<file path="src/rtl/div_pkg.sv">
// Shared definitions for the sequential divider: FSM state encoding and
// width-generic special-case constants (all-ones quotient, most-negative value).
// Helpers return 64-bit values; callers size-cast to their operand width.
package div_pkg;

  typedef enum logic [1:0] {
    IDLE = 2'd0,
    CALC = 2'd1,
    DONE = 2'd2
  } div_state_t;

  // Quotient reported for a zero divisor: every bit of the operand width set.
  function automatic logic [63:0] all_ones(input int len);
    logic [63:0] v;
    v = '0;
    for (int i = 0; i < 64; i++) begin
      if (i < len) v[i] = 1'b1;
    end
    return v;
  endfunction

  // Two's-complement most-negative value for the operand width.
  function automatic logic [63:0] most_neg(input int len);
    logic [63:0] v;
    v = '0;
    for (int i = 0; i < 64; i++) begin
      if (i == len - 1) v[i] = 1'b1;
    end
    return v;
  endfunction

endpackage

</file>
<file path="src/rtl/div_step.sv">
// One restoring shift-subtract step, purely combinational.
// Ports: rem_in/dvs/bit_in -> rem_out (new partial remainder), q_bit (quotient bit).
// Operates on unsigned magnitudes only; sign handling belongs to the caller.
module div_step #(
  parameter int LEN = 16
) (
  input  logic [LEN-1:0] rem_in,
  input  logic [LEN-1:0] dvs,
  input  logic           bit_in,
  output logic [LEN-1:0] rem_out,
  output logic           q_bit
);

  logic [LEN:0] shifted;
  logic [LEN:0] diff;

  // rem_in < dvs holds between steps, so shifted < 2*dvs and the difference
  // can never overflow into the extra top bit; that bit is a pure borrow flag.
  // With dvs == 0 the remainder simply accumulates the dividend bits.
  assign shifted = {rem_in, bit_in};
  assign diff    = shifted - {1'b0, dvs};
  assign q_bit   = ~diff[LEN];
  assign rem_out = q_bit ? diff[LEN-1:0] : shifted[LEN-1:0];

endmodule

</file>
<file path="src/rtl/div_seq.sv">
// Sequential restoring divider (unsigned or two's-complement signed), LEN-cycle fixed latency.
// Ports: CLK, RST_N (sync, active-low); IN_VALID/IN_READY + A/B in; OUT_VALID/OUT_READY + Q/R out.
// One operation in flight; IN_READY only in IDLE, Q/R held in DONE until OUT_READY.
module div_seq
  import div_pkg::*;
#(
  parameter int LEN    = 16,
  parameter bit SIGNED = 1'b0
) (
  input  logic           CLK,
  input  logic           RST_N,
  input  logic           IN_VALID,
  output logic           IN_READY,
  input  logic [LEN-1:0] A,
  input  logic [LEN-1:0] B,
  output logic           OUT_VALID,
  input  logic           OUT_READY,
  output logic [LEN-1:0] Q,
  output logic [LEN-1:0] R
);

  localparam int            CNT_W = $clog2(LEN);
  localparam logic [LEN-1:0] ONES = LEN'(all_ones(LEN));

  div_state_t state_q, state_d;

  logic [CNT_W-1:0] cnt_q;
  logic [LEN-1:0]   rem_q;     // partial remainder (magnitude)
  logic [LEN-1:0]   dvd_q;     // dividend bits shift out the top, quotient bits shift in
  logic [LEN-1:0]   dvs_q;     // divisor magnitude
  logic             neg_q_q;   // negate quotient at the end
  logic             neg_r_q;   // negate remainder at the end (follows dividend sign)
  logic             bz_q;      // divisor was zero

  logic             a_neg, b_neg;
  logic [LEN-1:0]   a_mag, b_mag;
  logic [LEN-1:0]   rem_nxt;
  logic             q_bit;
  logic [LEN-1:0]   q_mag;
  logic [LEN-1:0]   q_fin, r_fin;
  logic             last_step;

  // Most-negative A negates to itself, which is the correct unsigned magnitude.
  assign a_neg = SIGNED && A[LEN-1];
  assign b_neg = SIGNED && B[LEN-1];
  assign a_mag = a_neg ? -A : A;
  assign b_mag = b_neg ? -B : B;

  div_step #(.LEN(LEN)) u_step (
    .rem_in  (rem_q),
    .dvs     (dvs_q),
    .bit_in  (dvd_q[LEN-1]),
    .rem_out (rem_nxt),
    .q_bit   (q_bit)
  );

  assign q_mag     = {dvd_q[LEN-2:0], q_bit};
  assign last_step = (cnt_q == CNT_W'(LEN - 1));

  // Divide-by-zero: the magnitude datapath already yields R = |A|, and the
  // dividend-sign correction restores A; Q is forced so the divisor sign
  // cannot flip the all-ones pattern.
  assign q_fin = bz_q    ? ONES     : (neg_q_q ? -q_mag : q_mag);
  assign r_fin = neg_r_q ? -rem_nxt : rem_nxt;

  always_ff @(posedge CLK) begin
    if (!RST_N) state_q <= IDLE;
    else        state_q <= state_d;
  end

  always_comb begin
    state_d   = state_q;
    IN_READY  = 1'b0;
    OUT_VALID = 1'b0;
    case (state_q)
      IDLE: begin
        IN_READY = 1'b1;
        if (IN_VALID) state_d = CALC;
      end
      CALC: begin
        if (last_step) state_d = DONE;
      end
      DONE: begin
        OUT_VALID = 1'b1;
        if (OUT_READY) state_d = IDLE;
      end
      default: state_d = IDLE;
    endcase
  end

  always_ff @(posedge CLK) begin
    if (!RST_N) begin
      cnt_q   <= '0;
      rem_q   <= '0;
      dvd_q   <= '0;
      dvs_q   <= '0;
      neg_q_q <= 1'b0;
      neg_r_q <= 1'b0;
      bz_q    <= 1'b0;
      Q       <= '0;
      R       <= '0;
    end else begin
      case (state_q)
        IDLE: begin
          if (IN_VALID) begin
            cnt_q   <= '0;
            rem_q   <= '0;
            dvd_q   <= a_mag;
            dvs_q   <= b_mag;
            neg_q_q <= a_neg ^ b_neg;
            neg_r_q <= a_neg;
            bz_q    <= (B == '0);
          end
        end
        CALC: begin
          rem_q <= rem_nxt;
          dvd_q <= q_mag;
          if (last_step) begin
            cnt_q <= '0;
            Q     <= q_fin;
            R     <= r_fin;
          end else begin
            cnt_q <= cnt_q + CNT_W'(1);
          end
        end
        default: ;
      endcase
    end
  end

endmodule
</file>
<file path="config.mk">
export PLATFORM = asap7
export DESIGN_NAME = div_seq
export DESIGN_NICKNAME = d
export VERILOG_FILES = /design/src/rtl/div_pkg.sv /design/src/rtl/div_step.sv /design/src/rtl/div_seq.sv
export SDC_FILE = /design/constraint.sdc
export NUM_CORES = 1
export LEC_CHECK = 0
export BUFFER_PORTS_ARGS = -buffer_cell BUFx2_ASAP7_75t_R
export CELL_PAD_IN_SITES_DETAIL_PLACEMENT = 1
export CELL_PAD_IN_SITES_GLOBAL_PLACEMENT = 2
export CORE_MARGIN = 1
export CORE_UTILIZATION = 35
export CORNER = WC
export CTS_BUF_LIST = BUFx8_ASAP7_75t_R BUFx16f_ASAP7_75t_R
export DETAILED_ROUTE_END_ITERATION = 6
export GPL_TIMING_DRIVEN = 0
export PLACE_DENSITY_LB_ADDON = 0.1
export SLEW_MARGIN = 20
export SYNTH_ARGS = -nofsm -noshare
export SYNTH_HDL_FRONTEND = slang
export SYNTH_HIERARCHICAL = 1
export SYNTH_MINIMUM_KEEP_SIZE = 0
export SYNTH_SLANG_ARGS = --single-unit
</file>
<file path="constraint.sdc">
# times in ps, capacitances in fF
create_clock -name CLK -period 1460 [get_ports CLK]
set_input_delay 0 -clock CLK [delete_from_list [all_inputs] [get_ports CLK]]
set_output_delay 0 -clock CLK [all_outputs]
set_load 3 [all_outputs]
</file>
### Word level (Yosys, flattened, before mapping)

Cells that the tools add are included.

* muxes and demuxes: 15
* bitwise operators: 1
* reductions and logical operators: 7
* equal/unequal tests: 6
* add/sub/neg operators: 2

Operator list (number)
* 16-bit two-way mux: 4
* 16-bit one-hot mux with 2 select lines: 2
* 17-bit by 16-bit subtractor with 17-bit output: 1
* 16-bit zero test: 1
* 4-bit two-way mux: 2
* 4-bit one-hot mux with 2 select lines: 1
* 2-bit two-way mux: 3
* 2-bit inequality test (second input constant): 3
* 2-bit one-hot mux with 3 select lines: 1
* 2-bit AND reduction: 3
* 4-bit by 1-bit adder with 4-bit output (second input constant): 1
* 4-bit equality test (second input constant): 1
* 3-bit AND reduction: 1
* 2-bit by 1-bit equality test with 1-bit output (second input constant): 1
* 2-bit equality test (second input constant): 1
* 2-bit zero test: 1
* 1-bit two-way mux: 2
* 2-bit nonzero test: 1
* 1-bit inverter: 1

* word-level logic and storage cells: 39
* output and inout bits: 34
* input port bits: 36
* register bits: 87

### Depth between registers and ports, before layout

Gate-level depths: netlist of the first run.

* depth in word-level cells: 3
* gate-level depth with buffers: 15
* mapped depth without buffers: 14

### By module

Netlist of the first run, hierarchy kept.

By module, submodules not included
* div_seq: instances 1, area each 58.859 um^2, seq. area each 25.369 um^2, cells each 495
* div_step: instances 1, area each 20.893 um^2, seq. area each 0.000 um^2, cells each 182

### Least setup slack after synthesis of the first run

No wires, ideal clock.

* kind: register to register
* from: register dvd_q[15]
* to: register rem_q[5]
* required time: 1431.9 ps
* path slack: 834.6 ps
* library setup time: 28.1 ps
* cell stages (with the launch flop): 16
* period minus slack after synthesis: 625.4 ps
* arrival time: 597.3 ps
* path buffers: 1
* cells stage by stage: DFFHQNx1 > INVx1 > INVx1 > AND2x2 > FAx1 > INVx1 > MAJx2 > AO211x2 > AO31x2 > AO21x1 > AO21x2 > BUFx12f > AOI21x1 > XNOR2x1 > AO32x1 > AND2x2

* longest elaborated chain between the ends: 3

Ends and longest elaborated chain
* start, declared: line div_seq.sv:29 `logic [LEN-1:0] dvd_q;`
* start signal, assigned: line div_seq.sv:108 `dvd_q <= a_mag;`
* start signal, assigned: line div_seq.sv:117 `dvd_q <= q_mag;`
* 17-bit by 16-bit subtractor with 17-bit output: line div_step.sv:21 `assign diff = shifted - {1'b0, dvs};`
* 16-bit two-way mux: line div_step.sv:23 `assign rem_out = q_bit ? diff[LEN-1:0] : shifted[LEN-1:0];`
* named net r_fin[5]: line div_seq.sv:40 `logic [LEN-1:0] q_fin, r_fin;`
* 16-bit one-hot mux with 2 select lines: line div_seq.sv:103 `case (state_q)`
* end signal, assigned: line div_seq.sv:116 `rem_q <= rem_nxt;`
* end, declared: line div_seq.sv:28 `logic [LEN-1:0] rem_q;`

The timed path passes the listed nets, and every way through them passes these cells.
A chain may end at the register's enable or synchronous reset.

### Final worst setup path of the first run

* from: register dvd_q[15]
* to: register dvd_q[0]

* longest elaborated chain between the ends: 3

Ends and longest elaborated chain
* 17-bit by 16-bit subtractor with 17-bit output: line div_step.sv:21
* 1-bit inverter: line div_step.sv:22 `assign q_bit = ~diff[LEN];`
* named net q_bit: line div_seq.sv:38 `logic q_bit;`
* 16-bit one-hot mux with 2 select lines: line div_seq.sv:103

The timed path passes the listed nets, and every way through them passes these cells.

==> results of run 1 <==
## per-layer routing
layer	vias up	track usage [%]	routed length, um
M5	0	2.11	53
M1	2365	-	-
M7	-	0	0
M3	188	16.0	897
M6	0	0	0
M4	48	1.84	95
M2	3221	20.3	873
## cell usage in the layout (no fill, tap or decap), types with 2 or more instances in the layout
master,Yosys,routed
OR2x4,4,4
MAJx2,5,5
AOI21x1,6,6
XOR2x2,4,4
AND3x2,6,6
AND3x1,33,33
OR5x1,2,2
AND2x4,2,2
INVx5,0,3
XNOR2x1,15,15
BUFx6f,3,3
OA211x2,51,51
AND2x2,35,35
AO21x2,3,3
OR4x1,4,4
OAI21x1,7,7
BUFx4f,3,3
XNOR2x2,20,20
DFFHQNx1,87,87
AO22x1,2,2
OR3x1,22,22
AO221x1,7,7
BUFx8,0,9
NOR2x1,10,10
BUFx3,16,16
INVx1,115,116
BUFx2,62,149
NAND2x1,59,59
AO21x1,46,46
AND4x1,2,2
OAI22x1,2,2
AO31x2,3,3
OA21x2,9,9
AO32x1,19,19
## worst register-to-register path, delay by kind of cell (launching register included)
| kind | cells | stage delay, ps |
|---|---|---|
| simple gates | 3 | 118 |
| compound gates | 5 | 228 |
| flops | 1 | 87 |
| fa+ha+maj | 2 | 93 |
| buf+inv | 5 | 151 |
## cell type report
class	count	area, um^2
Clock inverter	7	0.860
Fill cell	1474	132
Multi-Input combinational cell	389	42.3
Buffer	85	6.97
Sequential cell	87	25.4
Tap cell	110	3.21
Inverter	116	5.09
Timing Repair Buffer	87	6.34
Clock buffer	9	1.57
## through the flow
stage                     util (%)  worst slack, ps
after floorplan                  -              835
after global placement        39.3              789
after detailed placement      39.3              780
after CTS                     41.0              779
after global routing          41.0              752
final                         41.0              782
## where the power goes
| group | switching [uW] | internal (uW) | leakage, uW | total, uW |
|---|---|---|---|---|
| Clock | 22.9 | 18.8 | 0.0414 | 41.8 |
| Sequential | 1.11 | 58.6 | 0.229 | 59.9 |
| Combinational | 18.8 | 20.5 | 1.00 | 40.2 |
## flip-flops by register name, indices dropped and copies added, names as in the netlist
name / cells
Q: 16
dvs_q: 16
bz_q: 1
dvd_q: 16
R: 16
cnt_q: 4
state_q: 2
rem_q: 16
## cell families after synthesis
| group | count (synthesis) | share of synthesized area (%) |
|---|---|---|
| buffers and inverters | 201 | 15.1 |
| adder cells (fa/ha/maj) | 6 | 1.08 |
| XOR/XNOR | 40 | 8.34 |
| AO/OA/AOI/OAI | 161 | 23.0 |
| AND/OR/NAND/NOR | 182 | 20.7 |
| flip-flops | 87 | 31.8 |
## worst paths after layout
check,startpoint,to,slack (ps),depth (start not counted)
max,dvd_q[15]$_SDFFE_PN0P_,dvd_q[0]$_SDFFE_PN0P_,782,15
min,RST_N,Q[5]$_SDFFE_PN0P_,0.2,3
max reg2reg,dvd_q[15]$_SDFFE_PN0P_,dvd_q[0]$_SDFFE_PN0P_,782,15
min reg2reg,Q[6]$_SDFFE_PN0P_,Q[6]$_SDFFE_PN0P_,98,2
## what timing repair did
item | 4_1_cts | 5_1_grt
hold endpoints to repair | 16 | 0
hold buffers | 19 | 0
setup buffers | 0 | 0
==> results.py, run 1 <==
metrics = {
    "power_and_ir_drop": {
        "vdd_drop_max_mv": 0.585,
        "powerDensity_nw_per_um2": 1550,
        "leakage_uw": 1.27,
        "total_power_uw": 142,
    },
    "placed_design": {
        "placed_area_um2": 87.9,
        "dp_hpwl_um": 1500,
        "gp_congestion": 0.543,
        "dp_cells": 855,
        "io_buffers": 68,
    },
    "setup_path": {
        "cpLargestDelayFamily": "compound AO/OA/AOI/OAI gates",
        "cp_slowest_cell": "DFFHQNx1",
        "max_stage_delay_ps": 87,
        "start_kind": "flop",
        "crit_type": "flop to flop",
        "crit_arrival_ps": 756,
        "cpMostUsedCell": "INVx1",
        "path_buf_inv": 5,
        "crit_required_ps": 1537,
        "path_max_fanout": 8,
        "endpoint_kind": "flop",
        "path_cells": "INVx1, INVx1, AND2x2, FAx1, INVx1, MAJx2, AO211x2, NAND3x1, AO221x1, AO21x2, INVx1, AND3x1, AO21x1, OA211x2, BUFx2",
    },
    "logic_synthesis": {
        "synthArstFlopShare_pct": 0,
        "syn_area_um2": 79.8,
        "synth_seq_cells": 87,
        "syn_area_per_cell_um2": 0.118,
        "synth_warnings": 33,
        "synth_top_cell_area_share_pct": 31.8,
        "synth_area_leader_cell": "DFFHQNx1",
        "syn_inst": 677,
        "yosysSeqAreaShare_pct": 31.8,
        "synth_top_cells_by_count": "INVx1 (115), DFFHQNx1 (87), BUFx2 (62), NAND2x1 (59), OA211x2 (51)",
        "synth_nets": 714,
        "yosysUniqueCellTypes": 45,
        "synth_top_flop_cell": "DFFHQNx1",
        "yosys-top-cells-area": "DFFHQNx1 (32%), OA211x2 (7.5%), NAND2x1 (6.5%)",
        "synth.most_common_cell": "INVx1",
    },
    "status": {
        "status": "complete, no violations",
    },
    "global_route": {
        "grt_overflow_total": 0,
        "grt_usage_pct": 8.26,
        "grt_pass1_vias": 5821,
        "grt_first_pass_wirelength_um": 3020,
        "grt_max_degree": 17,
    },
    "final_layout": {
        "design_area_um2": 91.7,
        "fin_nets": 812,
        "diodes": 0,
        "fin_cells": 890,
        "drive_gt1_share_pct": 42.9,
        "area_delta_synth_final_pct": 15.0,
    },
    "sta": {
        "setup_viol": 0,
        "finalHoldViolCount": 0,
        "fmax_mhz": 1470,
        "skew_ps": 6.15,
        "tns_ps": 0,
        "whs_ps": 0.202,
        "fin_crit_sh_pct": 46.4,
        "worst-slew-pin-transition_ps": 99.6,
        "period_minus_slack_ps": 678,
        "maxSlewViolCount": 0,
        "maxSlewHeadroom_pct": 68.9,
        "rsz0062_at_grt": "no",
    },
    "clock_tree": {
        "htree_levels": 3,
        "clock_path_buffers": 2,
        "clk_pin_slew_ps": 32,
        "cts.sinks": 87,
        "cts_buffers": 9,
        "root_buffer": "BUFx8",
        "insertion_delay_ps": 79,
        "cts_tree": "done",
        "cts.repair.resized": 0,
    },
    "drt": {
        "routed_wirelength_um": 1920,
        "ant_nets": 0,
        "initialDrtViolationCount": 82,
        "vias": 5822,
        "drc_errors": 0,
        "wl_per_cell_um": 2.16,
        "drt_pass1_iterations": 4,
        "via_per_inst": 6.54,
    },
    "floorplanning": {
        "pin_count": 70,
        "die_h_um": 17.1,
        "row_count": 55,
        "core-area_um2": 224,
        "die_w_um": 17.1,
        "start_util_pct": 35.6,
        "die_area_um2": 292,
    },
    "run": {
        "maxCapViolations": 0,
    },
    "min_path": {
        "hp-class": "input pin to flop",
    },
}
Note: power is estimated with default switching activity, not from simulation.
==> inputs of run 2 (changes only) <==
--- a/config.mk
+++ b/config.mk
@@ -5,6 +5,7 @@
 export SDC_FILE = /design/constraint.sdc
 export NUM_CORES = 1
 export LEC_CHECK = 0
+export ABC_AREA = 1
 export BUFFER_PORTS_ARGS = -buffer_cell BUFx2_ASAP7_75t_R
 export CELL_PAD_IN_SITES_DETAIL_PLACEMENT = 1
 export CELL_PAD_IN_SITES_GLOBAL_PLACEMENT = 2
==> constraint.sdc (replaced) <==
# times in ps, capacitances in fF
create_clock -name CLK -period 660 [get_ports CLK]
set_input_delay 0 -clock CLK [delete_from_list [all_inputs] [get_ports CLK]]
set_output_delay 0 -clock CLK [all_outputs]
set_load 3 [all_outputs]
==> run 2 against run 1 <==
  * Clock-buffer cell count is 1 higher
  * Combinational power grew to 2.8 times the previous value
  * Worst hold slack better by 2.3 ps
  * Final area is 13% higher
  * Highest routed layer unchanged
  * Flip-flop and latch count stayed put
  * Core utilization is 0.94 points higher
==> results.py, run 2 <==
metrics = {
    "drt": {
        "initialDrtViolationCount": 37,
        "via_per_inst": 6.17,
        "drc_errors": 0,
        "m4WireLength_um": 54,
        "drt_pass1_iterations": 4,
        "wl_m2_um": 819,
        "routed-wl-m3_um": 1030,
        "ant_nets": 0,
        "vias": 6119,
        "wl_per_cell_um": 1.96,
        "routed_wirelength_um": 1940,
    },
    "logic_synthesis": {
        "synth.most_common_cell": "INVx1",
        "syn_inst": 728,
        "synth_top_cell_area_share_pct": 28.9,
        "yosys-top-cells-area": "DFFHQNx1 (29%), OAI21x1 (11%), AOI21x1 (9.2%)",
        "synth_warnings": 33,
        "syn_area_um2": 87.7,
        "yosysSeqAreaShare_pct": 28.9,
        "synth_nets": 765,
        "synth_seq_cells": 87,
        "syn_area_per_cell_um2": 0.120,
        "yosysUniqueCellTypes": 26,
        "synthArstFlopShare_pct": 0,
        "synth_area_leader_cell": "DFFHQNx1",
        "synth_top_cells_by_count": "INVx1 (122), DFFHQNx1 (87), OAI21x1 (85), NAND2x1 (74), AOI21x1 (69)",
        "synth_top_flop_cell": "DFFHQNx1",
    },
    "global_route": {
        "grt_usage_pct": 7.70,
        "grt_max_degree": 17,
        "grt_overflow_total": 0,
        "grt_pass1_vias": 6346,
        "grt_first_pass_wirelength_um": 3170,
    },
    "power_and_ir_drop": {
        "powerDensity_nw_per_um2": 3310,
        "vdd_drop_max_mv": 0.995,
        "pwr-share-comb_pct": 32.3,
        "clkPwrFrac_pct": 28.6,
        "pwr-share-seq_pct": 39.1,
        "swShare_pct": 35.0,
        "p_switching_uw": 120,
        "p_int_uw": 221,
        "leakage_uw": 1.28,
    },
    "setup_path": {
        "cpMostUsedCell": "OAI21x1",
        "crit_type": "flop to flop",
        "cp_slowest_cell": "DFFHQNx1",
        "path_cells": "INVx2, NOR2x1, FAx1, INVx1, AOI21x1, OAI21x1, OAI21x1, BUFx3, NAND2x1, AOI21x1, BUFx6f, OAI21x1, OAI21x1, AND3x1, AO21x1, AND2x2",
        "cpLargestDelayFamily": "compound AO/OA/AOI/OAI gates",
        "max_stage_delay_ps": 99,
        "path_max_fanout": 6,
        "ff2ff_setup_slack_ps": 40,
        "crit_required_ps": 721,
        "endpoint_kind": "flop",
        "crit_arrival_ps": 681,
        "path_buf_inv": 4,
        "start_kind": "flop",
    },
    "clock_tree": {
        "cts_buffers": 9,
        "insertion_delay_ps": 81,
        "clock_path_buffers": 2,
        "cts_tree": "done",
        "clk_pin_slew_ps": 31,
        "htree_levels": 3,
        "root_buffer": "BUFx8",
        "cts.sinks": 87,
    },
    "sta": {
        "fin_crit_sh_pct": 94.0,
        "skew_ps": 5.93,
        "maxSlewHeadroom_pct": 56.7,
        "period_minus_slack_ps": 620,
        "setup_viol": 0,
        "rsz0062_at_grt": "no",
        "tns_ps": 0,
        "worst-slew-pin-transition_ps": 139,
        "maxSlewViolCount": 0,
        "fmax_mhz": 1610,
        "finalHoldViolCount": 0,
    },
    "final_layout": {
        "fin_nets": 907,
        "final_common_cell": "BUFx2",
        "drive_gt1_share_pct": 32.2,
        "layout_common_cells": "BUFx2 (152), INVx1 (121), DFFHQNx1 (87), OAI21x1 (85), NAND2x1 (74)",
        "diodes": 0,
        "fillCellCount": 1620,
        "area_delta_synth_final_pct": 18.1,
        "finish.utilization_pct": 41.9,
    },
    "floorplanning": {
        "pin_count": 70,
        "die_h_um": 17.8,
        "core-area_um2": 247,
        "die_w_um": 17.8,
        "start_util_pct": 35.5,
        "die_area_um2": 318,
        "row_count": 58,
    },
    "placed_design": {
        "dp_hpwl_um": 1560,
        "gp_congestion": 0.527,
        "io_buffers": 69,
    },
    "status": {
        "status": "complete, no violations",
    },
    "min_path": {
        "hp-class": "input pin to flop",
    },
    "run": {
        "maxCapViolations": 0,
    },
}
[run 2: cell count changes after synthesis, sizes merged, moves of 21 or more]
cell   before  now
OA211      51    0
OR3        22    1
NAND3       1   33
XNOR2      35    8
OAI21       7   85
AOI21       6   69
BUF        85   43
NOR2       10   54
[run 2: worst min-delay path: stages]
cell	delay, ps
BUFx2	23
BUFx2	27
NAND2x1	16
OA21x2	28
AOI21x1	12
[run 2: cells by family after synthesis]
family	synth area share, %
AOI/OAI and AO/OA	29.9
xor gates and xnor gates	5.49
adders and majority gates	0.682
buffers and inverters	10.9
DFF	28.9
and+or+nand+nor	24.1
[run 2: power groups by stage]
stage	combinational (uW)	sequential (uW)	clock (uW)
final	111	134	98.0
after global routing	117	134	103
after detailed placement	105	138	0
after global placement	103	138	0
after CTS	110	134	98.9
after floorplan	89.3	138	0
[run 2: layer usage]
metal | global-route usage, % | vias to the layer above | share of wire [%]
M2 | 16.8 | 3345 | 42
M4 | 1.27 | 40 | 2.8
M6 | 0 | 0 | 0
M5 | 1.81 | 0 | 1.9
M7 | 0 | - | 0
M3 | 17.2 | 133 | 53
M1 | - | 2601 | -
[run 2: timing repair]
action	4_1_cts	5_1_grt
endpoints found under the setup margin	11	16
hold endpoints to repair	35	1
pin swaps	3	1
setup buffers	4	5
hold buffers	52	1
resized for setup	0	1
[run 2: path summary, 6_finish.rpt]
path / from / end / depth (start not counted)
hold reg to reg: dvs_q[0]$_SDFFE_PN0P_ / dvs_q[0]$_SDFFE_PN0P_ / 1
setup / recovery: dvd_q[15]$_SDFFE_PN0P_ / rem_q[3]$_SDFFE_PN0P_ / 16
setup reg to reg: dvd_q[15]$_SDFFE_PN0P_ / rem_q[3]$_SDFFE_PN0P_ / 16
hold / removal: A[9] / dvd_q[9]$_SDFFE_PN0P_ / 5
[run 2: final cells by class]
class / instances / area (um^2) / area share (%)
multi-input combinational: 471 / 52.8 / 51.0
sequential: 87 / 25.4 / 24.5
timing repair buffer: 131 / 9.65 / 9.32
inverter: 127 / 5.64 / 5.45
buffer: 43 / 3.94 / 3.80
tap: 116 / 3.38 / 3.27
clock buffer: 10 / 1.75 / 1.69
clock inverter: 6 / 1.06 / 1.03
[run 2: per-stage QoR]
step                      power, uW  setup slack [ps]  hold slack [ps]  area (um^2)  std cells
after floorplan                 227              54.8             12.2         87.7        728
after global placement          242             -22.2             43.3         96.1        913
after detailed placement        243             -34.7             43.7         96.1        913
after CTS                       343              11.2            0.118          103        985
after global routing            355              2.77             1.39          104        991
final                           343              39.8             2.54          104        991
==> inputs of run 3 (changes only) <==
==> constraint.sdc (replaced) <==
# times in ps, capacitances in fF
create_clock -name CLK -period 565 [get_ports CLK]
set_input_delay 0 -clock CLK [delete_from_list [all_inputs] [get_ports CLK]]
set_output_delay 0 -clock CLK [all_outputs]
set_load 3 [all_outputs]
==> run 3 against run 2 <==
  * The flow now finishes with violations (setup timing)
  * Non-clock buffer count rose by 10
  * Flip-flop and latch count did not move
  * Highest routed layer unchanged
  * Via count rose by 0.39%
  * Worst hold slack improved by 2.1 ps
  * Wire length fell by 0.41%
  * Largest power group unchanged
  * Final area rose by 1.2%
  * Sequential power rose by 16%
  * Final cell count rose by 0.91%
  * Combinational power rose by 21%
  * Core utilization rose by 0.49 points
  * Clock skew fell by 0.69 ps
==> results.py, run 3 (same netlist as run 2, synthesis figures left out) <==
metrics = {
    "status": {
        "status": "finished, violations left",
        "violations": "setup timing",
    },
    "drt": {
        "drt_pass1_iterations": 2,
        "vias": 6143,
        "initialDrtViolationCount": 54,
        "routed_wirelength_um": 1930,
        "m4WireLength_um": 54,
        "routed-wl-m3_um": 1030,
        "wl_per_cell_um": 1.93,
        "drc_errors": 0,
        "ant_nets": 0,
        "via_per_inst": 6.14,
        "wl_m2_um": 809,
        "top_layer": "M5",
    },
    "power_and_ir_drop": {
        "leakage_uw": 1.31,
        "p_int_uw": 273,
        "clkPwrFrac_pct": 29.4,
        "pwr-share-seq_pct": 38.0,
        "swShare_pct": 33.2,
        "vdd_drop_max_mv": 1.26,
        "powerDensity_nw_per_um2": 3920,
        "pwr-share-comb_pct": 32.5,
        "p_switching_uw": 136,
    },
    "placed_design": {
        "placed_area_um2": 96.1,
        "dp_hpwl_um": 1560,
        "io_buffers": 69,
        "gp_congestion": 0.535,
    },
    "setup_path": {
        "path_max_fanout": 6,
        "crit_type": "flop to flop",
        "crit_required_ps": 639,
        "start_kind": "flop",
        "crit_arrival_ps": 652,
        "endpoint_kind": "flop",
        "ff2ff_setup_slack_ps": -13,
    },
    "clock_tree": {
        "cts_tree": "done",
        "clk_pin_slew_ps": 28,
        "htree_levels": 3,
        "cts_buffers": 9,
        "insertion_delay_ps": 79,
        "cts.sinks": 87,
        "clock_path_buffers": 2,
        "root_buffer": "BUFx8",
    },
    "sta": {
        "worst-slew-pin-transition_ps": 145,
        "maxSlewHeadroom_pct": 54.6,
        "fmax_mhz": 1730,
        "skew_ps": 5.24,
        "finalHoldViolCount": 0,
        "rsz0062_at_grt": "yes",
        "setup_viol": 17,
        "whs_ps": 4.66,
        "tns_ps": -163,
        "fin_crit_sh_pct": 102,
        "fin_ws_ps": -13.5,
        "maxSlewViolCount": 0,
        "period_minus_slack_ps": 578,
    },
    "floorplanning": {
        "start_util_pct": 35.5,
        "die_h_um": 17.8,
        "pin_count": 70,
        "die_area_um2": 318,
        "core-area_um2": 247,
        "row_count": 58,
        "die_w_um": 17.8,
    },
    "final_layout": {
        "area_delta_synth_final_pct": 19.5,
        "diodes": 0,
        "fin_nets": 917,
        "layout_common_cells": "BUFx2 (153), INVx1 (117), DFFHQNx1 (87), OAI21x1 (85), NAND2x1 (74)",
        "design_area_um2": 105,
        "drive_gt1_share_pct": 33.5,
        "final_common_cell": "BUFx2",
        "fillCellCount": 1643,
    },
    "global_route": {
        "grt_pass1_vias": 6451,
        "grt_first_pass_wirelength_um": 3150,
        "grt_max_degree": 16,
        "grt_usage_pct": 7.60,
        "grt_overflow_total": 0,
    },
    "min_path": {
        "hp-class": "input pin to flop",
    },
    "run": {
        "maxCapViolations": 0,
    },
}
## run 3: cell count changes in the layout (fill, tap and decap cells not counted), sizes merged
cell / before / now
BUF: 184 / 195
INV: 131 / 129
## run 3: area by class of cell
| class | count | area [um^2] | area share [%] |
|---|---|---|---|
| Buffer | 43 | 3.94 | 3.76 |
| Clock buffer | 11 | 2.22 | 2.12 |
| Clock inverter | 4 | 0.773 | 0.738 |
| Inverter | 127 | 5.70 | 5.44 |
| Multi-Input combinational cell | 471 | 52.8 | 50.4 |
| Sequential cell | 87 | 25.4 | 24.2 |
| Tap cell | 116 | 3.38 | 3.23 |
| Timing Repair Buffer | 141 | 10.6 | 10.1 |
## run 3: critical path: stages, from the launching register on
cell,delay (ps)
DFFHQNx1,99
INVx2,30
NOR2x2,22
FAx1,33
INVx1,29
AOI21x1,31
OAI21x1,25
OAI21x1,36
BUFx3,38
AOI211x1,36
BUFx3,52
OAI21x1,25
OAI21x1,24
AND3x1,28
AO21x1,33
AND2x2,30
## run 3: timing repair
item                                    CTS  global route
setup buffers                            18             1
hold buffers                             52             0
gates resized for setup                   9             7
endpoints found under the setup margin   34            33
cloned                                    0             1
pin swaps                                 9             9
hold endpoints to repair                 35             0
## run 3: path summary, 6_finish.rpt
check | cells after the start | startpoint | endpoint
worst max-delay path | 15 | dvd_q[15]$_SDFFE_PN0P_ | rem_q[4]$_SDFFE_PN0P_
worst min-delay path | 5 | A[9] | dvd_q[9]$_SDFFE_PN0P_
worst max register to register | 15 | dvd_q[15]$_SDFFE_PN0P_ | rem_q[4]$_SDFFE_PN0P_
worst min register to register | 1 | dvs_q[7]$_SDFFE_PN0P_ | dvs_q[7]$_SDFFE_PN0P_
## run 3: through the flow
| step | setup slack [ps] | utilization, % | std cells | power [uW] |
|---|---|---|---|---|
| 3_3_place_gp | -97.7 | 38.9 | 913 | 282 |
| 2_1_floorplan | -33.1 | - | 728 | 265 |
| 4_1_cts | -17.3 | 42.3 | 998 | 413 |
| 6_report | -13.5 | 42.4 | 1000 | 411 |
| 3_5_place_dp | -107 | 38.9 | 913 | 284 |
| 5_1_grt | -51.3 | 42.4 | 1000 | 426 |
## run 3: metal layers
metal,GRT usage [%],up-vias
M7,0,-
M6,0,0
M5,1.49,0
M4,1.53,43
M3,17.0,119
M2,16.5,3361
M1,-,2620
## run 3: power by group through the flow
stage               combinational (uW)  clock (uW)  sequential [uW]
floorplan                          104           0              161
global placement                   121           0              162
detailed placement                 122           0              162
CTS                                133         123              157
global route                       141         127              157
finish                             134         121              156
